**config.mk**
```make
export PLATFORM = asap7
export DESIGN_NAME = flash_sequencer
export DESIGN_NICKNAME = d
export VERILOG_FILES = /design/src/rtl/flash_sequencer.sv
export SDC_FILE = /design/constraint.sdc
export NUM_CORES = 1
export LEC_CHECK = 0
export BUFFER_PORTS_ARGS = -buffer_cell BUFx2_ASAP7_75t_R
export CORE_MARGIN = 1
export CORE_UTILIZATION = 60
export CORNER = BC
export CTS_BUF_LIST = BUFx4_ASAP7_75t_R
export DETAILED_ROUTE_END_ITERATION = 10
export PLACE_DENSITY_LB_ADDON = 0.1
export SYNTH_ARGS = -nofsm -noshare
export SYNTH_HDL_FRONTEND = slang
export SYNTH_SLANG_ARGS = --single-unit
export TNS_END_PERCENT = 20
```
**constraint.sdc**
```tcl
# times in ps, capacitances in fF
create_clock -name clk -period 642 [get_ports clk]
set_clock_uncertainty 20 [all_clocks]
set_input_delay 128.4 -clock clk [delete_from_list [all_inputs] [get_ports clk]]
set_output_delay 128.4 -clock clk [all_outputs]
set_load 3 [all_outputs]
```
**src/rtl/flash_sequencer.sv**
```systemverilog
// flash_sequencer: drives an external LED flasher through a programmable
// number of runs. Each run resets the flasher, pulses its start input for
// FLICK_CYC cycles, then watches the LED vector until it lights and goes dark
// again. A run that never finishes within TIMEOUT cycles ends the sequence
// with an error pulse.
module flash_sequencer #(
    parameter int unsigned FLICK_CYC = 2,
    parameter int unsigned TIMEOUT   = 1000
) (
    input  logic        clk,
    input  logic        rst,
    input  logic        cmd_valid,
    output logic        cmd_ready,
    input  logic [3:0]  cmd_repeat,
    input  logic        cmd_abort,
    output logic        flick,
    output logic        flasher_rst_n,
    input  logic [15:0] led,
    output logic        busy,
    output logic        done,
    output logic        timeout_err,
    output logic [3:0]  runs_done
);

    typedef enum logic [2:0] {
        S_IDLE,
        S_FLRST,
        S_ARM,
        S_RUN,
        S_GAP,
        S_FIN,
        S_ABORT
    } state_t;

    // Terminal counts for the shared cycle counter in ARM and RUN.
    localparam logic [15:0] FLICK_LAST   = 16'(FLICK_CYC - 1);
    localparam logic [15:0] TIMEOUT_LAST = 16'(TIMEOUT - 1);

    state_t      state_q, state_d;
    logic [15:0] cnt_q, cnt_d;
    logic        seen_q, seen_d;
    logic [3:0]  repeat_q, repeat_d;
    logic [3:0]  runs_q, runs_d;
    logic        tout_d;

    logic        flick_q;
    logic        flasher_rst_n_q;
    logic        done_q;
    logic        timeout_err_q;

    logic        abortable;
    logic        run_complete;

    assign abortable    = (state_q == S_FLRST) || (state_q == S_ARM) ||
                          (state_q == S_RUN)   || (state_q == S_GAP);
    assign run_complete = seen_q && (led == 16'd0);

    // Next-state logic: sequencing, counters, run tracking. Abort is applied
    // last so it overrides completion and timeout decided in the same cycle.
    always_comb begin
        state_d  = state_q;
        cnt_d    = cnt_q;
        seen_d   = seen_q;
        repeat_d = repeat_q;
        runs_d   = runs_q;
        tout_d   = 1'b0;

        case (state_q)
            S_IDLE: begin
                if (cmd_valid) begin
                    repeat_d = cmd_repeat;
                    runs_d   = 4'd0;
                    state_d  = (cmd_repeat == 4'd0) ? S_FIN : S_FLRST;
                end
            end
            S_FLRST: begin
                cnt_d   = 16'd0;
                state_d = S_ARM;
            end
            S_ARM: begin
                if (cnt_q == FLICK_LAST) begin
                    cnt_d   = 16'd0;
                    seen_d  = 1'b0;
                    state_d = S_RUN;
                end else begin
                    cnt_d = cnt_q + 16'd1;
                end
            end
            S_RUN: begin
                if (run_complete) begin
                    runs_d  = (runs_q == 4'd15) ? runs_q : runs_q + 4'd1;
                    state_d = (runs_d == repeat_q) ? S_FIN : S_GAP;
                end else if (cnt_q == TIMEOUT_LAST) begin
                    tout_d  = 1'b1;
                    state_d = S_FIN;
                end else begin
                    cnt_d = cnt_q + 16'd1;
                    if (led != 16'd0) begin
                        seen_d = 1'b1;
                    end
                end
            end
            S_GAP: begin
                cnt_d   = 16'd0;
                state_d = S_ARM;
            end
            S_FIN: begin
                state_d = S_IDLE;
            end
            S_ABORT: begin
                state_d = S_IDLE;
            end
            default: begin
                state_d = S_IDLE;
            end
        endcase

        if (cmd_abort && abortable) begin
            state_d = S_ABORT;
            runs_d  = runs_q;
            tout_d  = 1'b0;
        end
    end

    // State and output registers; outputs are decoded from the next state so
    // they line up exactly with the state they describe.
    always_ff @(posedge clk) begin
        if (rst) begin
            state_q         <= S_IDLE;
            cnt_q           <= 16'd0;
            seen_q          <= 1'b0;
            repeat_q        <= 4'd0;
            runs_q          <= 4'd0;
            flick_q         <= 1'b0;
            flasher_rst_n_q <= 1'b0;
            done_q          <= 1'b0;
            timeout_err_q   <= 1'b0;
        end else begin
            state_q         <= state_d;
            cnt_q           <= cnt_d;
            seen_q          <= seen_d;
            repeat_q        <= repeat_d;
            runs_q          <= runs_d;
            flick_q         <= (state_d == S_ARM);
            flasher_rst_n_q <= !((state_d == S_FLRST) || (state_d == S_ABORT));
            done_q          <= (state_d == S_FIN);
            timeout_err_q   <= tout_d;
        end
    end

    assign cmd_ready     = (state_q == S_IDLE);
    assign busy          = (state_q != S_IDLE);
    assign flick         = flick_q;
    assign flasher_rst_n = flasher_rst_n_q;
    assign done          = done_q;
    assign timeout_err   = timeout_err_q;
    assign runs_done     = runs_q;

endmodule
```
==> flow_summary.yaml, run 1 <==
final_layout:
  multi_input_area_um2: 15.3
  layout-drive-gt1-share: 0.353
  seqCellArea_um2: 9.33
  finalNonFillerCells: 286
  n_fill_cell: 231
  area_growth_pct: 14.6
  layout.nets: 261
  n_antenna_cell: 0
  postLayoutCellArea_um2: 30.0
timing:
  min_period_ps: 302
  period_share: 0.470
  worst_pin_slew_ps: 68.9
  postLayoutSetupSlackWorst_ps: 340
  setup_viol_count_final: 0
  fin_tns_setup_ps: 0
  fmax_mhz: 3310
  final-hold-violation-count: 0
  maxSlewViolCount: 0
  slew_headroom: 0.785
  rsz0062_at_grt: "false"
power:
  power_mw: 0.257
  leakagePower_nw: 18.0
  p_per_area_nw_per_um2: 8570
  peakVddDrop_v: 0.00198
route:
  drc: 0
  wirelength_um: 475
  dr_total_vias: 1942
  m2Wirelength_um: 180
  vias_per_cell: 6.79
  drt_iter0_markers: 13
  routedWlPerCell_um: 1.66
  wl_m4_um: 39
  ant_nets: 0
  drtPass1Iterations: 3
  dr_wl_m3_um: 236
critical_path:
  critPathLaunch: "state_q[2]"
  cp_slowest_cell: "DFFHQNx1"
  reg2reg_from: "cnt_q[11]"
  path_class: "reg -> out"
  cp.required_ps: 494
  rrSetupSlack_ps: 379
  rr_worst_depth: 6
  end_kind: "primary output"
  cp-start-kind: "flop"
  crit_fanout: 7
  cpPeakStageDelay_ps: 54
  arrival_ps: 153
  r2r_end: "cnt_q[13]"
  path_cells: "AND3x1, INVx1, BUFx2"
placement:
  place_ws_ps: 304
  port_buffers: 33
  dpl_cell_area_um2: 29.3
  dpl.hpwl_um: 371
  dp_cells: 278
  gp_congestion: 0.578
clocking:
  cts_resized: 0
  cts_buffers: 5
  clkTransAtPathRegs_ps: 15
  clockBufferDepth: 2
  clock_latency_ps: 41
  cts_tree: "built"
  post-cts-setup-buffers: 0
  htreeDepth: 2
  clock_sink_count: 32
  ctsHoldBuffers: 0
  cts-root-buf: "BUFx4"
floorplanning:
  core.rowCount: 24
  initial_utilization: 0.619
  dieHeight_um: 8.61
  die_x_um: 8.61
  io_pins: 34
  die_area_um2: 74.1
  core_um2: 42.3
grt:
  grt_pass1_wl_um: 792
  gr-total-overflow: 0
  grt_pass1_vias: 1818
  grt_start_max_net_pins: 19
  grt_use_total: 0.0809
status:
  run_status: "finished clean"
synth:
  ys_seq_area_frac: 0.356
  yosysWarnings: 1
  syn_area_per_cell_um2: 0.128
  synth_seq_cells: 32
  syn_inst: 204
  syn_nets: 228
  yosysUniqueCellTypes: 31
  syn_area_um2: 26.2
flow_run:
  cap_violations: 0
hold_path:
  hold_class: "reg -> reg"
  min-delay-start: "cnt_q[7]"
  min_to: "cnt_q[7]"
  hold_path_depth: 2
## layer usage
| metal | track usage | share of wire |
|---|---|---|
| M2 | 0.167 | 0.38 |
| M3 | 0.170 | 0.50 |
| M4 | 0.0258 | 0.082 |
| M5 | 0.0276 | 0.038 |
| M6 | 0 | 0 |
| M7 | 0 | 0 |
## area by class of cell
class | instances | area share
clock buffers | 5 | 0.0170
clock inverters | 3 | 0.00583
inverters | 21 | 0.0306
multi-input cells | 144 | 0.509
flip-flops and latches | 32 | 0.311
well taps | 48 | 0.0466
repair buffers | 33 | 0.0801
## cells by family (layout without fill, tap and decap cells)
| logic type | count (synthesis) | count (layout) | share of synthesized area |
|---|---|---|---|
| compound gates | 33 | 33 | 0.150 |
| xor+xnor | 8 | 8 | 0.0490 |
| buf+inv | 28 | 62 | 0.0607 |
| flops | 32 | 32 | 0.356 |
| simple gates | 103 | 103 | 0.385 |
## placed cells by master, fill, tap and decap left out, types with 2 or more instances in the layout
master and n:
AND2x2 12, AND3x1 17, AND4x1 6, AND5x1 3
AO21x1 4, AO32x1 2, BUFx2 33, BUFx4 5
DFFHQNx1 32, INVx1 21, INVx2 3, NAND2x1 13
NOR2x1 8, NOR3x1 5, OA211x2 9, OA21x2 5
OAI21x1 7, OR2x2 6, OR3x1 16, OR4x1 13
OR5x1 2, XNOR2x2 3, XOR2x2 5
## how the worst max path moves through the flow
| stage | end | cells after the start |
|---|---|---|
| final | busy | 3 |
| after global routing | busy | 3 |
| after CTS | busy | 3 |
| after detailed placement | cnt_q[13] | 7 |
| after global placement | cnt_q[13] | 7 |
| after floorplan | runs_done[2] | 6 |
## stage by stage
stage / hold slack (ps) / utilization
after floorplan: 26.3 / -
after global placement: 28.2 / 0.693
after detailed placement: 28.4 / 0.693
after CTS: 29.1 / 0.709
after global routing: 30.2 / 0.709
final: 28.9 / 0.709
## sequential cells by signal (all words and copies together), names as in the netlist
register,flops
cnt_q,16
repeat_q,4
runs_done,4
state_q,3
done,1
flasher_rst_n,1
flick,1
seen_q,1
timeout_err,1
## synthesized netlist by cell type
cell type  count  share of area
OR4x1         13          0.051
OA211x2        9          0.040
NOR2x1         8          0.027
AND3x1        17          0.057
XNOR2x2        3          0.018
OR3x1         16          0.053
OR5x1          2         0.0089
NAND2x1       13          0.043
BUFx6f         2          0.011
AO33x2         1         0.0056
AND5x2         1          0.011
OR2x2          6          0.020
AO32x1         2         0.0089
AND2x2        12          0.040
NAND3x1        1         0.0061
NOR3x1         5          0.031
XOR2x2         5          0.031
OA21x2         5          0.019
AO221x1        1         0.0056
OAI21x1        7          0.031
OA221x2        1         0.0089
AND4x1         6          0.023
AND5x1         3          0.013
BUFx2          4          0.011
AO21x1         4          0.013
DFFHQNx1      32           0.36
AOI21x1        1         0.0045
OAI22x1        1         0.0056
BUFx3          1         0.0033
INVx1         21          0.035
AOI211x1       1         0.0067
## critical path: cells and delay by family (launching register included)
family                 cells  cell delay, ps
buffers and inverters      2              25
flip-flops                 1              54
AND/OR/NAND/NOR            1              33
## where the power goes
| part | leakage [nW] | internal, mW | switching (mW) | total (mW) |
|---|---|---|---|---|
| logic | 12.2 | 0.0476 | 0.0575 | 0.105 |
| registers | 5.25 | 0.0937 | 0.0116 | 0.105 |
| clock network | 0.478 | 0.0201 | 0.0266 | 0.0467 |
| total | 18.0 | 0.161 | 0.0957 | 0.257 |
No activity file was read; power rests on OpenSTA's default activity.
==> run 2, diff against run 1 <==
--- a/config.mk
+++ b/config.mk
@@ -7,7 +7,7 @@
 export LEC_CHECK = 0
 export BUFFER_PORTS_ARGS = -buffer_cell BUFx2_ASAP7_75t_R
 export CORE_MARGIN = 1
-export CORE_UTILIZATION = 60
+export CORE_UTILIZATION = 58
 export CORNER = BC
 export CTS_BUF_LIST = BUFx4_ASAP7_75t_R
 export DETAILED_ROUTE_END_ITERATION = 10
==> constraint.sdc (replaced) <==
# times in ps, capacitances in fF
create_clock -name clk -period 300 [get_ports clk]
set_clock_uncertainty 20 [all_clocks]
set_input_delay 60 -clock clk [delete_from_list [all_inputs] [get_ports clk]]
set_output_delay 60 -clock clk [all_outputs]
set_load 3 [all_outputs]
==> flow_summary.yaml, run 2 (synthesized netlist as in run 1, its figures left out) <==
critical_path:
  rrSetupSlack_ps: 38
  critPathTopFamily: "simple AND/OR/NAND/NOR gates"
  path_cells: "AND4x1, AND5x2, AO33x2, OR5x1, XOR2x2, AND2x2"
  cp.required_ps: 314
  r2r_end: "cnt_q[13]"
  reg2reg_from: "cnt_q[10]"
  path_class: "reg -> reg"
  critPathLaunch: "cnt_q[10]"
  crit_fanout: 18
  cp-start-kind: "flop"
  rr_worst_depth: 6
  cpPeakStageDelay_ps: 50
  end_kind: "flop"
  worstSetupEndpoint: "cnt_q[13]"
  arrival_ps: 276
  cp_slowest_cell: "DFFHQNx1"
  path_buf_inv: 0
  crit_cells: 6
floorplanning:
  core_um2: 43.0
  die_area_um2: 76.1
  io_pins: 34
  initial_utilization: 0.609
  die_x_um: 8.72
  core.rowCount: 24
  dieHeight_um: 8.72
clocking:
  cts-root-buf: "BUFx4"
  post-cts-setup-buffers: 0
  clock_sink_count: 32
  ctsHoldBuffers: 0
  cts_resized: 0
  clock_latency_ps: 40
  clockBufferDepth: 2
  htreeDepth: 2
  cts_tree: "built"
  clkTransAtPathRegs_ps: 15
  cts_buffers: 5
power:
  p_comb_frac: 0.402
  seqPwrFrac: 0.401
  internal_power_mw: 0.359
  power_mw: 0.563
  p_sw_frac: 0.362
  peakVddDrop_v: 0.00355
  p_per_area_nw_per_um2: 18700
  clkPwrFrac: 0.197
  leakagePower_nw: 18.1
  switchingPower_mw: 0.204
route:
  wirelength_um: 484
  drtPass1Iterations: 4
  drc: 0
  ant_nets: 0
  routedWlPerCell_um: 1.69
  drt_iter0_markers: 31
  vias_per_cell: 6.87
  dr_total_vias: 1966
timing:
  fmax_mhz: 3820
  worst_pin_slew_ps: 69.1
  min_period_ps: 262
  final-hold-violation-count: 0
  period_share: 0.873
  rsz0062_at_grt: "false"
  setup_viol_count_final: 0
  slew_headroom: 0.784
  maxSlewViolCount: 0
  fin_tns_setup_ps: 0
final_layout:
  largest_reg_flops: 16
  mostFrequentLayoutCell: "BUFx2"
  n_antenna_cell: 0
  postLayoutCellArea_um2: 30.1
  n_fill_cell: 234
  final_core_util: 0.700
  layout-drive-gt1-share: 0.353
  area_growth_pct: 14.9
  layout.nets: 261
  regMostFlops: "cnt_q"
  final_cell_mix: "33 x BUFx2, 32 x DFFHQNx1, 21 x INVx1"
hold_path:
  min-delay-start: "rst"
  hold_class: "in -> reg"
placement:
  dpl_cell_area_um2: 29.3
  port_buffers: 33
  gp_congestion: 0.537
  dpl.hpwl_um: 374
grt:
  grt_pass1_vias: 1834
  grt_use_total: 0.0811
  gr-total-overflow: 0
  grt_pass1_wl_um: 803
  grt_start_max_net_pins: 19
flow_run:
  cap_violations: 0
status:
  run_status: "finished clean"
-- run 2: metrics by stage --
step / std cells / hold slack [ps] / setup slack [ps]
floorplan: 204 / 26.3 / 56.5
global placement: 278 / 27.8 / 32.1
detailed placement: 278 / 28.5 / 29.1
CTS: 286 / 7.60 / 40.6
global route: 286 / 6.59 / 33.4
finish: 286 / 8.19 / 38.1
-- run 2: layout make-up --
class                           instances  area (µm²)  area share
Sequential cell                        32        9.33       0.310
Clock inverter                          1      0.0583     0.00194
Clock buffer                            7       0.714      0.0237
Inverter                               21       0.919      0.0305
Timing Repair Buffer                   33        2.41      0.0799
Multi-Input combinational cell        144        15.3       0.508
Tap cell                               48        1.40      0.0465
-- run 2: worst reg2reg max path: stages, from the launching register on --
cell      delay (ps)
DFFHQNx1          50
AND4x1            28
AND5x2            35
AO33x2            48
OR5x1             35
XOR2x2            26
AND2x2            14
-- run 2: power groups by stage --
| stage | Clock [mW] | Sequential (mW) | Combinational (mW) |
|---|---|---|---|
| 6_report | 0.111 | 0.226 | 0.227 |
| 5_1_grt | 0.117 | 0.227 | 0.236 |
| 4_1_cts | 0.113 | 0.225 | 0.227 |
| 3_5_place_dp | 0 | 0.231 | 0.225 |
| 3_3_place_gp | 0 | 0.230 | 0.222 |
| 2_1_floorplan | 0 | 0.228 | 0.190 |
-- run 2: worst min-delay path by stage --
stage                  to  slack [ps]  cells after the start
2_1_floorplan   cnt_q[14]          26                      2
3_3_place_gp     cnt_q[7]          28                      2
3_5_place_dp     cnt_q[7]          29                      2
4_1_cts        state_q[2]           8                      2
5_1_grt        state_q[2]           7                      2
6_report       state_q[2]           8                      2
-- run 2: routing by layer --
| metal | wire [µm] | up-vias | track usage |
|---|---|---|---|
| M1 | - | 799 | - |
| M2 | 178 | 1042 | 0.167 |
| M3 | 246 | 107 | 0.169 |
| M4 | 38 | 18 | 0.0247 |
| M5 | 20 | 0 | 0.0320 |
| M6 | 0 | 0 | 0 |
| M7 | 0 | - | 0 |
==> run 3, diff against run 2 <==
--- a/config.mk
+++ b/config.mk
@@ -10,7 +10,9 @@
 export CORE_UTILIZATION = 58
 export CORNER = BC
 export CTS_BUF_LIST = BUFx4_ASAP7_75t_R
+export CTS_CLUSTER_SIZE = 40
 export DETAILED_ROUTE_END_ITERATION = 10
+export HOLD_SLACK_MARGIN = 15.0
 export PLACE_DENSITY_LB_ADDON = 0.1
 export SYNTH_ARGS = -nofsm -noshare
 export SYNTH_HDL_FRONTEND = slang
==> flow_summary.yaml, run 3 (synthesized netlist as in run 1, its figures left out) <==
final_layout:
  layout-drive-gt1-share: 0.356
  n_antenna_cell: 0
  final_core_util: 0.701
  regMostFlops: "cnt_q"
  area_growth_pct: 15.2
  final_cell_mix: "34 x BUFx2, 32 x DFFHQNx1, 21 x INVx1"
  mostFrequentLayoutCell: "BUFx2"
  finalNonFillerCells: 287
  layout.nets: 262
  largest_reg_flops: 16
clocking:
  cts_buffers: 5
  clkTransAtPathRegs_ps: 15
  post-cts-setup-buffers: 0
  clock_latency_ps: 40
  clockBufferDepth: 2
  htreeDepth: 2
  cts-root-buf: "BUFx4"
  clock_sink_count: 32
  ctsHoldBuffers: 1
  cts_tree: "built"
  cts_resized: 0
grt:
  grt_use_total: 0.0811
  grt_start_max_net_pins: 19
  grt.busiest_layer: "M3"
  use_m2: 0.167
  m3_usage: 0.169
  grtUsagem4: 0.0247
  grt_pass1_vias: 1834
  gr-total-overflow: 0
  grt_pass1_wl_um: 803
critical_path:
  cpPeakStageDelay_ps: 50
  rr_worst_depth: 6
  rrSetupSlack_ps: 39
  cp_slowest_cell: "DFFHQNx1"
  crit_fanout: 18
  worstSetupEndpoint: "cnt_q[13]"
  reg2reg_from: "cnt_q[10]"
  path_cells: "AND4x1, AND5x2, AO33x2, OR5x1, XOR2x2, AND2x2"
  critPathLaunch: "cnt_q[10]"
  arrival_ps: 276
  r2r_end: "cnt_q[13]"
  cp-start-kind: "flop"
  end_kind: "flop"
  path_class: "reg -> reg"
  cp.required_ps: 314
floorplanning:
  initial_utilization: 0.609
  io_pins: 34
  die_x_um: 8.72
  core_um2: 43.0
  dieHeight_um: 8.72
  die_area_um2: 76.1
  core.rowCount: 24
route:
  wirelength_um: 483
  vias_per_cell: 6.84
  drt_iter0_markers: 36
  drtPass1Iterations: 4
  dr_total_vias: 1964
  ant_nets: 0
  routedWlPerCell_um: 1.68
  drc: 0
placement:
  dp_cells: 278
  port_buffers: 33
  dpl.hpwl_um: 374
  place_ws_ps: 29.1
  gp_congestion: 0.537
power:
  switchingPower_mw: 0.204
  p_sw_frac: 0.362
  p_per_area_nw_per_um2: 18700
  internal_power_mw: 0.359
  clkPwrFrac: 0.197
  leakagePower_nw: 18.1
  peakVddDrop_v: 0.00355
  seqPwrFrac: 0.400
  p_comb_frac: 0.402
timing:
  maxSlewViolCount: 0
  final-hold-violation-count: 0
  fin_tns_setup_ps: 0
  fmax_mhz: 3830
  setup_viol_count_final: 0
  period_share: 0.871
  slew_headroom: 0.784
  postLayoutSetupSlackWorst_ps: 38.6
  min_period_ps: 261
  worst_pin_slew_ps: 69.1
  rsz0062_at_grt: "false"
flow_run:
  cap_violations: 0
status:
  run_status: "finished clean"
hold_path:
  hold_class: "in -> reg"
## run 3: area by class of cell
class,count,area [µm²]
clock buffer,7,0.714
clock inverter,1,0.0583
multi-input combinational,144,15.3
timing repair buffer,34,2.48
tap,48,1.40
sequential,32,9.33
fill,234,12.9
inverter,21,0.919
## run 3: worst min path at each step
stage	from	to	slack (ps)	cells after the start
5_1_grt	rst	state_q[2]	18	3
6_report	rst	state_q[2]	19	3
3_3_place_gp	cnt_q[7]	cnt_q[7]	28	2
2_1_floorplan	cnt_q[14]	cnt_q[14]	26	2
3_5_place_dp	cnt_q[7]	cnt_q[7]	29	2
4_1_cts	rst	state_q[2]	19	3
## run 3: metal layers
layer	wire [µm]	part of all wire	up-vias
M7	0	0	-
M6	0	0	0
M5	20	0.041	0
M4	38	0.079	20
M3	245	0.51	101
M2	179	0.37	1042
M1	-	-	801
## run 3: worst max-delay path: cells and delay by family, from the launching register on
kind	cells	cell delay, ps
flops	1	50
compound gates	1	48
simple gates	4	106
xor+xnor	1	26
## run 3: metrics by stage
stage	total power, mW	hold WS [ps]	area (µm²)
4_1_cts	0.565	19.0	30.2
6_report	0.564	19.5	30.2
5_1_grt	0.581	18.0	30.2
3_3_place_gp	0.452	27.8	29.3
3_5_place_dp	0.457	28.5	29.3
2_1_floorplan	0.418	26.3	26.2
## run 3: power by group through the flow
| stage | clock (mW) | sequential (mW) | combinational (mW) |
|---|---|---|---|
| after global routing | 0.117 | 0.227 | 0.237 |
| after CTS | 0.113 | 0.225 | 0.227 |
| after detailed placement | 0 | 0.231 | 0.225 |
| after global placement | 0 | 0.230 | 0.222 |
| final | 0.111 | 0.226 | 0.227 |
| after floorplan | 0 | 0.228 | 0.190 |
